$ cat src/rtl/uart_resp_packer.sv
// Response framer: captures a function code plus ten payload bytes and streams a
// 14-byte frame (two header bytes, function, payload, additive checksum) over a valid/ready byte port.
module uart_resp_packer #(
  parameter logic [7:0] _HEAD0 = 8'h55,
  parameter logic [7:0] _HEAD1 = 8'hAA
) (
  input  logic       clk_50M,
  input  logic       rst,
  input  logic       resp_req,
  input  logic [7:0] resp_func,
  input  logic [7:0] resp_data1,
  input  logic [7:0] resp_data2,
  input  logic [7:0] resp_data3,
  input  logic [7:0] resp_data4,
  input  logic [7:0] resp_data5,
  input  logic [7:0] resp_data6,
  input  logic [7:0] resp_data7,
  input  logic [7:0] resp_data8,
  input  logic [7:0] resp_data9,
  input  logic [7:0] resp_data10,
  output logic [7:0] tx_data,
  output logic       tx_valid,
  input  logic       tx_ready,
  output logic       busy,
  output logic       frame_done,
  output logic       req_drop
);

  typedef enum logic [0:0] {
    IDLE = 1'b0,
    SEND = 1'b1
  } state_t;

  localparam logic [3:0] LAST_IDX = 4'd13;

  state_t      state_q, state_d;
  logic [3:0]  idx_q, idx_d;
  logic [7:0]  func_q, func_d;
  logic [79:0] data_q, data_d;
  logic [7:0]  chk_q, chk_d;
  logic [7:0]  tx_data_q, tx_data_d;
  logic        tx_valid_q, tx_valid_d;
  logic        busy_q, busy_d;
  logic        frame_done_q, frame_done_d;
  logic        req_drop_q, req_drop_d;
  logic [79:0] data_in_s;
  logic        accept_s;

  // Modulo-256 sum of the function code and all ten payload bytes.
  function automatic logic [7:0] calc_chk(input logic [7:0] func, input logic [79:0] data);
    logic [7:0] s;
    s = func;
    for (int n = 0; n < 10; n++) begin
      s = s + data[n*8 +: 8];
    end
    return s;
  endfunction

  // Byte at frame position i, built from the captured registers only.
  function automatic logic [7:0] frame_byte(input logic [3:0] i, input logic [7:0] func,
                                            input logic [79:0] data, input logic [7:0] chk);
    logic [3:0] k;
    logic [7:0] b;
    k = i - 4'd3;
    b = 8'h00;
    case (i)
      4'd0:  b = _HEAD0;
      4'd1:  b = _HEAD1;
      4'd2:  b = func;
      4'd3, 4'd4, 4'd5, 4'd6, 4'd7, 4'd8, 4'd9, 4'd10, 4'd11, 4'd12:
             b = data[{k, 3'b000} +: 8];
      4'd13: b = chk;
      default: b = 8'h00;
    endcase
    return b;
  endfunction

  assign data_in_s = {resp_data10, resp_data9, resp_data8, resp_data7, resp_data6,
                      resp_data5, resp_data4, resp_data3, resp_data2, resp_data1};
  assign accept_s  = tx_valid_q & tx_ready;

  always_comb begin
    state_d      = state_q;
    idx_d        = idx_q;
    func_d       = func_q;
    data_d       = data_q;
    chk_d        = chk_q;
    tx_data_d    = tx_data_q;
    tx_valid_d   = tx_valid_q;
    busy_d       = busy_q;
    frame_done_d = 1'b0;
    req_drop_d   = 1'b0;
    case (state_q)
      IDLE: begin
        if (resp_req) begin
          func_d     = resp_func;
          data_d     = data_in_s;
          chk_d      = calc_chk(resp_func, data_in_s);
          idx_d      = 4'd0;
          state_d    = SEND;
          tx_valid_d = 1'b1;
          tx_data_d  = _HEAD0;
          busy_d     = 1'b1;
        end else begin
          tx_valid_d = 1'b0;
          tx_data_d  = 8'h00;
          busy_d     = 1'b0;
        end
      end
      SEND: begin
        // Any request seen while a frame is in flight, including on the final accept, is dropped.
        if (resp_req) begin
          req_drop_d = 1'b1;
        end else begin
          req_drop_d = 1'b0;
        end
        if (accept_s) begin
          if (idx_q == LAST_IDX) begin
            state_d      = IDLE;
            idx_d        = 4'd0;
            tx_valid_d   = 1'b0;
            tx_data_d    = 8'h00;
            busy_d       = 1'b0;
            frame_done_d = 1'b1;
          end else begin
            idx_d     = idx_q + 4'd1;
            tx_data_d = frame_byte(idx_q + 4'd1, func_q, data_q, chk_q);
          end
        end else begin
          tx_valid_d = 1'b1;
        end
      end
      default: begin
        state_d    = IDLE;
        idx_d      = 4'd0;
        tx_valid_d = 1'b0;
        tx_data_d  = 8'h00;
        busy_d     = 1'b0;
      end
    endcase
  end

  // Single register bank for FSM state, captured frame contents and all outputs.
  always_ff @(posedge clk_50M) begin
    if (rst) begin
      state_q      <= IDLE;
      idx_q        <= 4'd0;
      func_q       <= 8'h00;
      data_q       <= 80'h0;
      chk_q        <= 8'h00;
      tx_data_q    <= 8'h00;
      tx_valid_q   <= 1'b0;
      busy_q       <= 1'b0;
      frame_done_q <= 1'b0;
      req_drop_q   <= 1'b0;
    end else begin
      state_q      <= state_d;
      idx_q        <= idx_d;
      func_q       <= func_d;
      data_q       <= data_d;
      chk_q        <= chk_d;
      tx_data_q    <= tx_data_d;
      tx_valid_q   <= tx_valid_d;
      busy_q       <= busy_d;
      frame_done_q <= frame_done_d;
      req_drop_q   <= req_drop_d;
    end
  end

  assign tx_data    = tx_data_q;
  assign tx_valid   = tx_valid_q;
  assign busy       = busy_q;
  assign frame_done = frame_done_q;
  assign req_drop   = req_drop_q;

endmodule

$ cat config.mk
export PLATFORM = ihp-sg13g2
export DESIGN_NAME = uart_resp_packer
export DESIGN_NICKNAME = d
export VERILOG_FILES = /design/src/rtl/uart_resp_packer.sv
export SDC_FILE = /design/constraint.sdc
export NUM_CORES = 1
export LEC_CHECK = 0
export BUFFER_PORTS_ARGS = -buffer_cell sg13g2_buf_2
export CORE_MARGIN = 20
export CORE_UTILIZATION = 60
export DETAILED_ROUTE_END_ITERATION = 10
export PLACE_DENSITY = 0.83
export SETUP_SLACK_MARGIN = 0.2
export SLEW_MARGIN = 10
export SYNTH_ARGS = -nofsm -noshare
export SYNTH_HDL_FRONTEND = slang
export SYNTH_SLANG_ARGS = --single-unit
$ cat constraint.sdc
create_clock -name clk_50M -period 3.1 [get_ports clk_50M]
set_clock_uncertainty 0.1 [all_clocks]
set_input_delay 0.62 -clock clk_50M [delete_from_list [all_inputs] [get_ports clk_50M]]
set_output_delay 0.62 -clock clk_50M [all_outputs]
set_load 0.01 [all_outputs]
### After elaboration in Yosys (flattened, before gate mapping)

Index checks and enable logic that the tools add are counted.

* register bits after elaboration: 113
* output and inout port bits: 12
* logic and storage cells: 70

* add/sub/neg operators: 12
* equal/unequal tests: 18
* shift operators: 1
* multiplexer cells: 19
* bitwise logic cells: 3
* reductions and logical operators: 7

Operator list (number)
* adder 8 bit: 10
* variable part select 80 x 8 -> 8 bit: 1
* one-hot mux 8 bit (5 select lines): 1
* equality test 4 bit (second input constant): 7
* equality test 4 x 3 -> 1 bit (second input constant): 4
* two-way mux 8 bit: 2
* one-hot mux 8 bit (2 select lines): 1
* two-way mux 4 bit: 3
* OR reduction 10 bit: 1
* equality test 4 x 2 -> 1 bit (second input constant): 2
* one-hot mux 4 bit (2 select lines): 1
* two-way mux 1 bit: 7
* two-way mux 7 bit: 1
* one-hot mux 1 bit (2 select lines): 3
* AND reduction 2 bit: 3
* adder 4 x 1 -> 4 bit (second input constant): 1
* equality test 4 x 1 -> 1 bit (second input constant): 1
* zero test 4 bit: 1
* inequality test 2 x 1 -> 1 bit (second input constant): 2
* subtractor 4 x 2 -> 4 bit (second input constant): 1
* inequality test 3 x 2 -> 1 bit (second input constant): 1
* OR reduction 3 bit: 1
* inequality test 2 bit (second input constant): 1
* NOT 1 bit: 2
* 2 further kinds: 2

### Logic depth before layout (Yosys ltp)

Gate-level depths: netlist (run 1).

* word-level depth: 10
* gate-level depth with buffers: 16
* depth with buffers taken out: 14

### Worst setup path before layout (run 1)

No wires, ideal clock.

* path type: input port to flip-flop
* start: input resp_data7[1]
* end: register chk_q[7]
* library setup time: 0.124 ns
* data arrival time: 2.559 ns
* data required time: 2.876 ns
* setup slack: 0.316 ns
* cell stages on the path: 15
* buffers on the path: 1
* cell sequence: buf_8 > o21ai_1 > a22oi_1 > o21ai_1 > xnor2_1 > and4_1 > nor3_1 > a221oi_1 > or3_2 > nand2_2 > o21ai_1 > nand4_1 > a21oi_2 > mux2_1 > a21oi_2

* longest elaborated chain between the ends: 4

Ends and longest elaborated chain
* from (decl): line 17 `input logic [7:0] resp_data7,`
* adder 8 bit (4 in series): line 54 `s = s + data[n*8 +: 8];`
* to (signal assigned): line 161 `chk_q <= chk_d;`
* to (decl): line 40 `logic [7:0] chk_q, chk_d;`

Every way passes these cells.
A chain may end at the register's enable or synchronous reset.

### Worst setup path in the final report (run 1)

* start: input resp_data5[2]
* end: register chk_q[7]

* longest elaborated chain between the ends: 6

Ends and longest elaborated chain
* from (decl): line 15 `input logic [7:0] resp_data5,`
* adder 8 bit (6 in series): line 54

Every way passes these cells.

==> out/qor.yml, run 1 <==
status:
  outcome: "finished, violations left"
  violations: "max-fanout violations"
logic_synthesis:
  synth_area_per_cell_sq_um: 14.10
  synth_top_area_cell: "dfrbpq_1"
  synth_cell_types: 37
  ys_seq_elements: 113
  yosys_warnings: 1
  synth_area_sq_mm: 0.01493
  yosysSeqAreaShare: 0.3709
  synth_ff_type: "dfrbpq_1"
  synth_top_area_share: 0.3709
  synth_most_common_cell: "nand2_1"
  synth_cells: 1059
  ys_top_cells_by_area: "dfrbpq_1 37%, nand2_1 13%, xnor2_1 9.9%"
  yosys-top-cells-count: "262 x nand2_1, 136 x a21oi_1, 113 x dfrbpq_1"
global_routing:
  grt-ovfl-total: 0
  grt_pass1_vias: 8237
  grt_pass1_wl_um: 54160
  grt_usage: 0.1197
  antenna_found_initial: 0
  grt_max_degree: 17
clock_tree:
  cts.htree.levels: 5
  cts.sinks: 113
  root_buffer: "buf_8"
  clkTransAtPathRegs_ps: 20
  clkLatencyLatePin_ps: 370
  numCtsBuffers: 49
  postCtsHoldBufs: 0
  cts_tree: "built"
  clockBufferDepth: 3
routing:
  drt_iter0_drc: 587
  via_count: 8381
  post_drt_wl_per_cell_um: 25.78
  post_drt_via_cell_ratio: 6.231
  drt_pass1_iterations: 4
  wirelength_um: 34670
  ant_nets: 0
  route.detailed.drc: 0
sta:
  maxSlewViolCount: 0
  min_period_over_period: 0.8908
  hold_viol: 0
  drv_fanout: 1
  rsz0062_at_grt: "false"
  fmax_ghz: 0.3621
  setup_tns_ps: 0
  finalSetupViolations: 0
  slew_headroom: 0.6976
  worstMarginPinSlew_ps: 758.3
  layout_min_cycle_time_ps: 2761
die:
  taps: 0
  std_cell_rows: 41
  core_sq_mm: 0.02440
  dieWidth_um: 197.7
  die_area_sq_mm: 0.03910
  ioPinCount: 104
  fp.dieH_um: 197.7
  start_util: 0.6118
worst_setup_path:
  max_stage_delay_ps: 270
  slowest_stage: "xnor2_1"
  r2r_setup_slack_ps: 1260
  cp-start-kind: "input port"
  path_class: "in -> reg"
  cp_data_required_time_ps: 3230
  endpoint_kind: "register"
  r2r-start: "idx_q[0]"
  cp.arrival_ps: 2900
  reg2reg_depth: 9
  timing.rr.end: "tx_data[0]"
  critical_path.max_fanout: 4
  crit_chain: "buf_2 -> xor2_1 -> xnor2_1 -> a21o_1 -> nand4_1 -> and4_1 -> nor3_1 -> a221oi_1 -> buf_1 -> o21ai_1 -> nand2_2 -> o21ai_1 -> nand4_1 -> a21oi_2 -> mux2_1 -> a21oi_2"
finish:
  ff_latch_area_sq_mm: 0.005536
  n_antenna_cell: 0
  nets: 1424
  fillers: 1138
  drive_above_1_share: 0.1271
  multi_input_area_sq_mm: 0.008740
  syn_to_final_growth_pct: 22.11
place:
  gp_congestion: 0.5567
  portBuffers: 103
  dp_hpwl_um: 27340
hold_path:
  min_delay_path_depth: 2
  hp-start: "data_q[75]"
  hold_end: "data_q[75]"
  hp-class: "reg -> reg"
power:
  ir_worst_vdd_uv: 5911
  total_power_mw: 6.072
  power_density_mw_per_mm2: 333.1
  p_leak_nw: 492.9
job:
  max-cap-violations: 0
-- critical path, delay by kind of cell --
kind            cells  cell delay, ps
mux                 1             190
xor+xnor            2             380
compound gates      6             680
simple gates        5             830
buf+inv             2             180
-- through the flow --
| step | std cells | cell area, sq um | hold WS, ps | utilization | worst slack [ps] |
|---|---|---|---|---|---|
| global placement | 1272 | 16560 | 182.8 | 0.6785 | 108.5 |
| CTS | 1336 | 18140 | 197.2 | 0.7435 | 334.7 |
| floorplan | 1171 | 15740 | 173.6 | - | 316.4 |
| finish | 1345 | 18230 | 197.3 | 0.7470 | 338.5 |
| global route | 1345 | 18230 | 211.9 | 0.7470 | 156.6 |
| detailed placement | 1272 | 16560 | 190.8 | 0.6785 | 25.52 |
-- worst max-delay path by stage --
stage	startpoint	end	slack, ps
global route	resp_data5[2]	chk_q[7]	160
global placement	resp_data4[2]	chk_q[7]	110
detailed placement	resp_data4[2]	chk_q[7]	30
CTS	resp_data4[2]	chk_q[7]	330
finish	resp_data5[2]	chk_q[7]	340
floorplan	resp_data7[1]	chk_q[7]	320
-- cell type report --
type	count	share of cell area
multi-input combinational	867	0.4795
inverter	9	0.002688
clock buffer	49	0.08252
tie	113	0.04499
sequential	113	0.3037
timing repair buffer	179	0.08212
clock inverter	15	0.004479
-- cells in the final DEF, fill, tap and decap left out, drive strengths merged --
| master | synthesis | final |
|---|---|---|
| nand2 | 263 | 263 |
| buf | 69 | 228 |
| a21oi | 139 | 139 |
| dfrbpq | 113 | 113 |
| tiehi | 1 | 113 |
| xnor2 | 102 | 102 |
| o21ai | 61 | 61 |
| nor2 | 49 | 49 |
| a22oi | 39 | 39 |
| a21o | 26 | 26 |
| inv | 9 | 24 |
| xor2 | 24 | 24 |
| nand4 | 19 | 19 |
| nand3 | 17 | 17 |
| and2 | 14 | 14 |
| a221oi | 14 | 14 |
| or2 | 14 | 14 |
| nor3 | 14 | 14 |
| nand2b | 13 | 13 |
| mux2 | 13 | 13 |
| nor2b | 10 | 10 |
| or3 | 9 | 9 |
| and4 | 7 | 7 |
| mux4 | 6 | 6 |
| nor4 | 6 | 6 |
| and3 | 4 | 4 |
| nand3b | 3 | 3 |
| or4 | 1 | 1 |
-- kinds of logic after synthesis --
kind of cell | after synthesis | synth area share
AO/OA/AOI/OAI | 279 | 0.1867
buffers and inverters | 78 | 0.04388
XOR/XNOR | 126 | 0.1225
other | 1 | 0.0004863
multiplexers | 19 | 0.03112
flip-flops | 113 | 0.3709
AND/OR/NAND/NOR | 443 | 0.2443
-- layer usage --
metal   track usage  wire, um  vias to the layer above
Metal4     0.001256      2147                       11
Metal3       0.1813     14970                      364
Metal2       0.3113     17480                     3826
Metal5            0        72                        -
Metal1            -         -                     4180
-- report_power, final --
part / switching [mW] / internal (mW)
logic: 1.02 / 0.744
clock network: 0.621 / 1.54
registers: 0.0397 / 2.11
total: 1.68 / 4.40
-- what timing repair did --
item	4_1_cts	5_1_grt
setup buffers	0	9
gates resized for setup	0	1
endpoints found under the setup margin	0	4
-- registers in the layout, indices dropped and copies added (netlist names) --
name	cells
tx_valid	1
idx_q	4
busy	1
func_q	8
frame_done	1
data_q	80
chk_q	8
tx_data	8
state_q	1
req_drop	1
Note: power is estimated with default switching activity, not from simulation.
==> run 2, diff against run 1 <==
--- a/config.mk
+++ b/config.mk
@@ -7,9 +7,8 @@
 export LEC_CHECK = 0
 export BUFFER_PORTS_ARGS = -buffer_cell sg13g2_buf_2
 export CORE_MARGIN = 20
-export CORE_UTILIZATION = 60
+export CORE_UTILIZATION = 35
 export DETAILED_ROUTE_END_ITERATION = 10
-export PLACE_DENSITY = 0.83
 export SETUP_SLACK_MARGIN = 0.2
 export SLEW_MARGIN = 10
 export SYNTH_ARGS = -nofsm -noshare
==> out/qor.yml, run 2 (same netlist as run 1, synthesis figures left out) <==
sta:
  drv_fanout: 1
  setup_slack_ps: 429.1
  finalSetupViolations: 0
  fmax_ghz: 0.3744
  worstMarginPinSlew_ps: 711.3
  slew_headroom: 0.7163
  maxSlewViolCount: 0
  setup_tns_ps: 0
  min_period_over_period: 0.8616
  rsz0062_at_grt: "false"
  hold_viol: 0
  layout_min_cycle_time_ps: 2671
  whs_ps: 193.8
die:
  die_area_sq_mm: 0.06077
  start_util: 0.3618
  dieWidth_um: 246.5
  ioPinCount: 104
  fp.dieH_um: 246.5
  taps: 0
  core_sq_mm: 0.04125
  std_cell_rows: 53
routing:
  drt_iter0_drc: 294
  drt_pass1_iterations: 4
  via_count: 7862
  wl_metal2_um: 17360
  post_drt_via_cell_ratio: 5.854
  post_drt_wl_per_cell_um: 26.30
  route.detailed.drc: 0
  wl_metal3_um: 17290
  wirelength_um: 35320
  ant_nets: 0
  route.metal4.wl_um: 661
global_routing:
  antenna_found_initial: 0
  grt_max_degree: 17
  grt-ovfl-total: 0
  grt_pass1_wl_um: 53910
  grt_usage: 0.07695
  grt_pass1_vias: 8006
worst_setup_path:
  critical_path.top_delay_family: "XOR/XNOR gates"
  path_buf_inv: 1
  crit_top_cell: "xnor2_1"
  max_stage_delay_ps: 250
  cp-start-kind: "input port"
  crit_chain: "buf_2 -> xnor2_1 -> xnor2_1 -> nor2_1 -> o21ai_1 -> xor2_1 -> xnor2_1 -> xnor2_1 -> xnor2_1 -> xnor2_1 -> xnor2_1 -> nand4_1 -> a21oi_2 -> mux2_1 -> a21oi_2"
  cp.arrival_ps: 2820
  cp_data_required_time_ps: 3250
  path_class: "in -> reg"
  endpoint_kind: "register"
  slowest_stage: "xnor2_1"
  critical_path.max_fanout: 4
hold_path:
  hp-class: "reg -> reg"
clock_tree:
  clkTransAtPathRegs_ps: 20
  clockBufferDepth: 3
  cts.htree.levels: 5
  clkLatencyLatePin_ps: 370
  postCtsHoldBufs: 0
  cts_tree: "built"
  numCtsBuffers: 49
  cts.sinks: 113
  cts_resized: 0
  root_buffer: "buf_8"
finish:
  largest_reg_flops: 80
  n_antenna_cell: 0
  final_cells: 1343
  layout_commonest_cell: "nand2_1"
  drive_above_1_share: 0.1243
  regMostFlops: "data_q"
  syn_to_final_growth_pct: 22.00
  nets: 1422
  final_cell_mix: "262 x nand2_1, 136 x a21oi_1, 113 x dfrbpq_1, 113 x tiehi, 105 x buf_2"
power:
  p_leak_nw: 1524
  ir_worst_vdd_uv: 15170
  intPower_mw: 4.374
  p_sw_frac: 0.2694
  power_density_mw_per_mm2: 328.9
  comb_power_share: 0.280
  p_sw_mw: 1.614
  seq_power_share: 0.359
  p_clk_frac: 0.362
status:
  outcome: "finished, violations left"
  violations: "max-fanout violations"
place:
  portBuffers: 103
  dp_hpwl_um: 28830
  pre_cts_slack_ps: 71.88
  gp_congestion: 0.5245
  dp_cells: 1277
job:
  max-cap-violations: 0
==> run 2: cell count changes in the layout (fill, tap and decap cells not counted), sizes merged <==
cell | previous run | this run
buf | 228 | 226
==> run 2: metal layers <==
layer   GRT usage  vias up  part of all wire
Metal5          0        -           0.00028
Metal4          0        4             0.019
Metal3     0.1360      139              0.49
Metal2     0.1755     3531              0.49
Metal1          -     4188                 -
==> run 2: worst min-delay path: cells and delay by family, from the launching register on <==
kind             cells  cell delay [ps]
AND/OR/NAND/NOR      1               40
flip-flops           1              170
AO/OA/AOI/OAI        1               50
==> run 2: path summary, 6_finish.rpt <==
path / endpoint / cells after the start / slack, ps / from
max: chk_q[7] / 15 / 430 / resp_data2[4]
min: chk_q[2] / 2 / 190 / chk_q[2]
max reg2reg: tx_data[2] / 8 / 1330 / idx_q[0]
min reg2reg: chk_q[2] / 2 / 190 / chk_q[2]
==> run 2: stage by stage <==
stage / area (sq um) / util / total power [mW]
final: 18210 / 0.4414 / 5.990
after global routing: 18210 / 0.4414 / 6.279
after CTS: 18190 / 0.4410 / 5.990
after detailed placement: 16610 / 0.4026 / 3.814
after global placement: 16610 / 0.4026 / 3.782
after floorplan: 15740 / - / 3.476
==> run 2: power by group through the flow <==
stage	Sequential, mW	Combinational, mW	Clock [mW]
final	2.15	1.67	2.17
after global routing	2.16	1.85	2.27
after CTS	2.15	1.66	2.18
after detailed placement	2.16	1.65	0
after global placement	2.16	1.62	0
after floorplan	2.15	1.33	0
==> run 2: what timing repair did <==
item | in CTS | in global routing
setup buffers | 0 | 2
endpoints found under the hold margin | 0 | 0
endpoints found under the setup margin | 0 | 1
==> run 2: area by class of cell <==
type                    instances  area (sq um)
clock buffers                  49          1504
flip-flops and latches        113          5536
repair buffers                177          1491
tie cells                     113         820.1
fillers                      2570         23040
inverters                       9         48.99
multi-input cells             867          8729
clock inverters                15         81.65
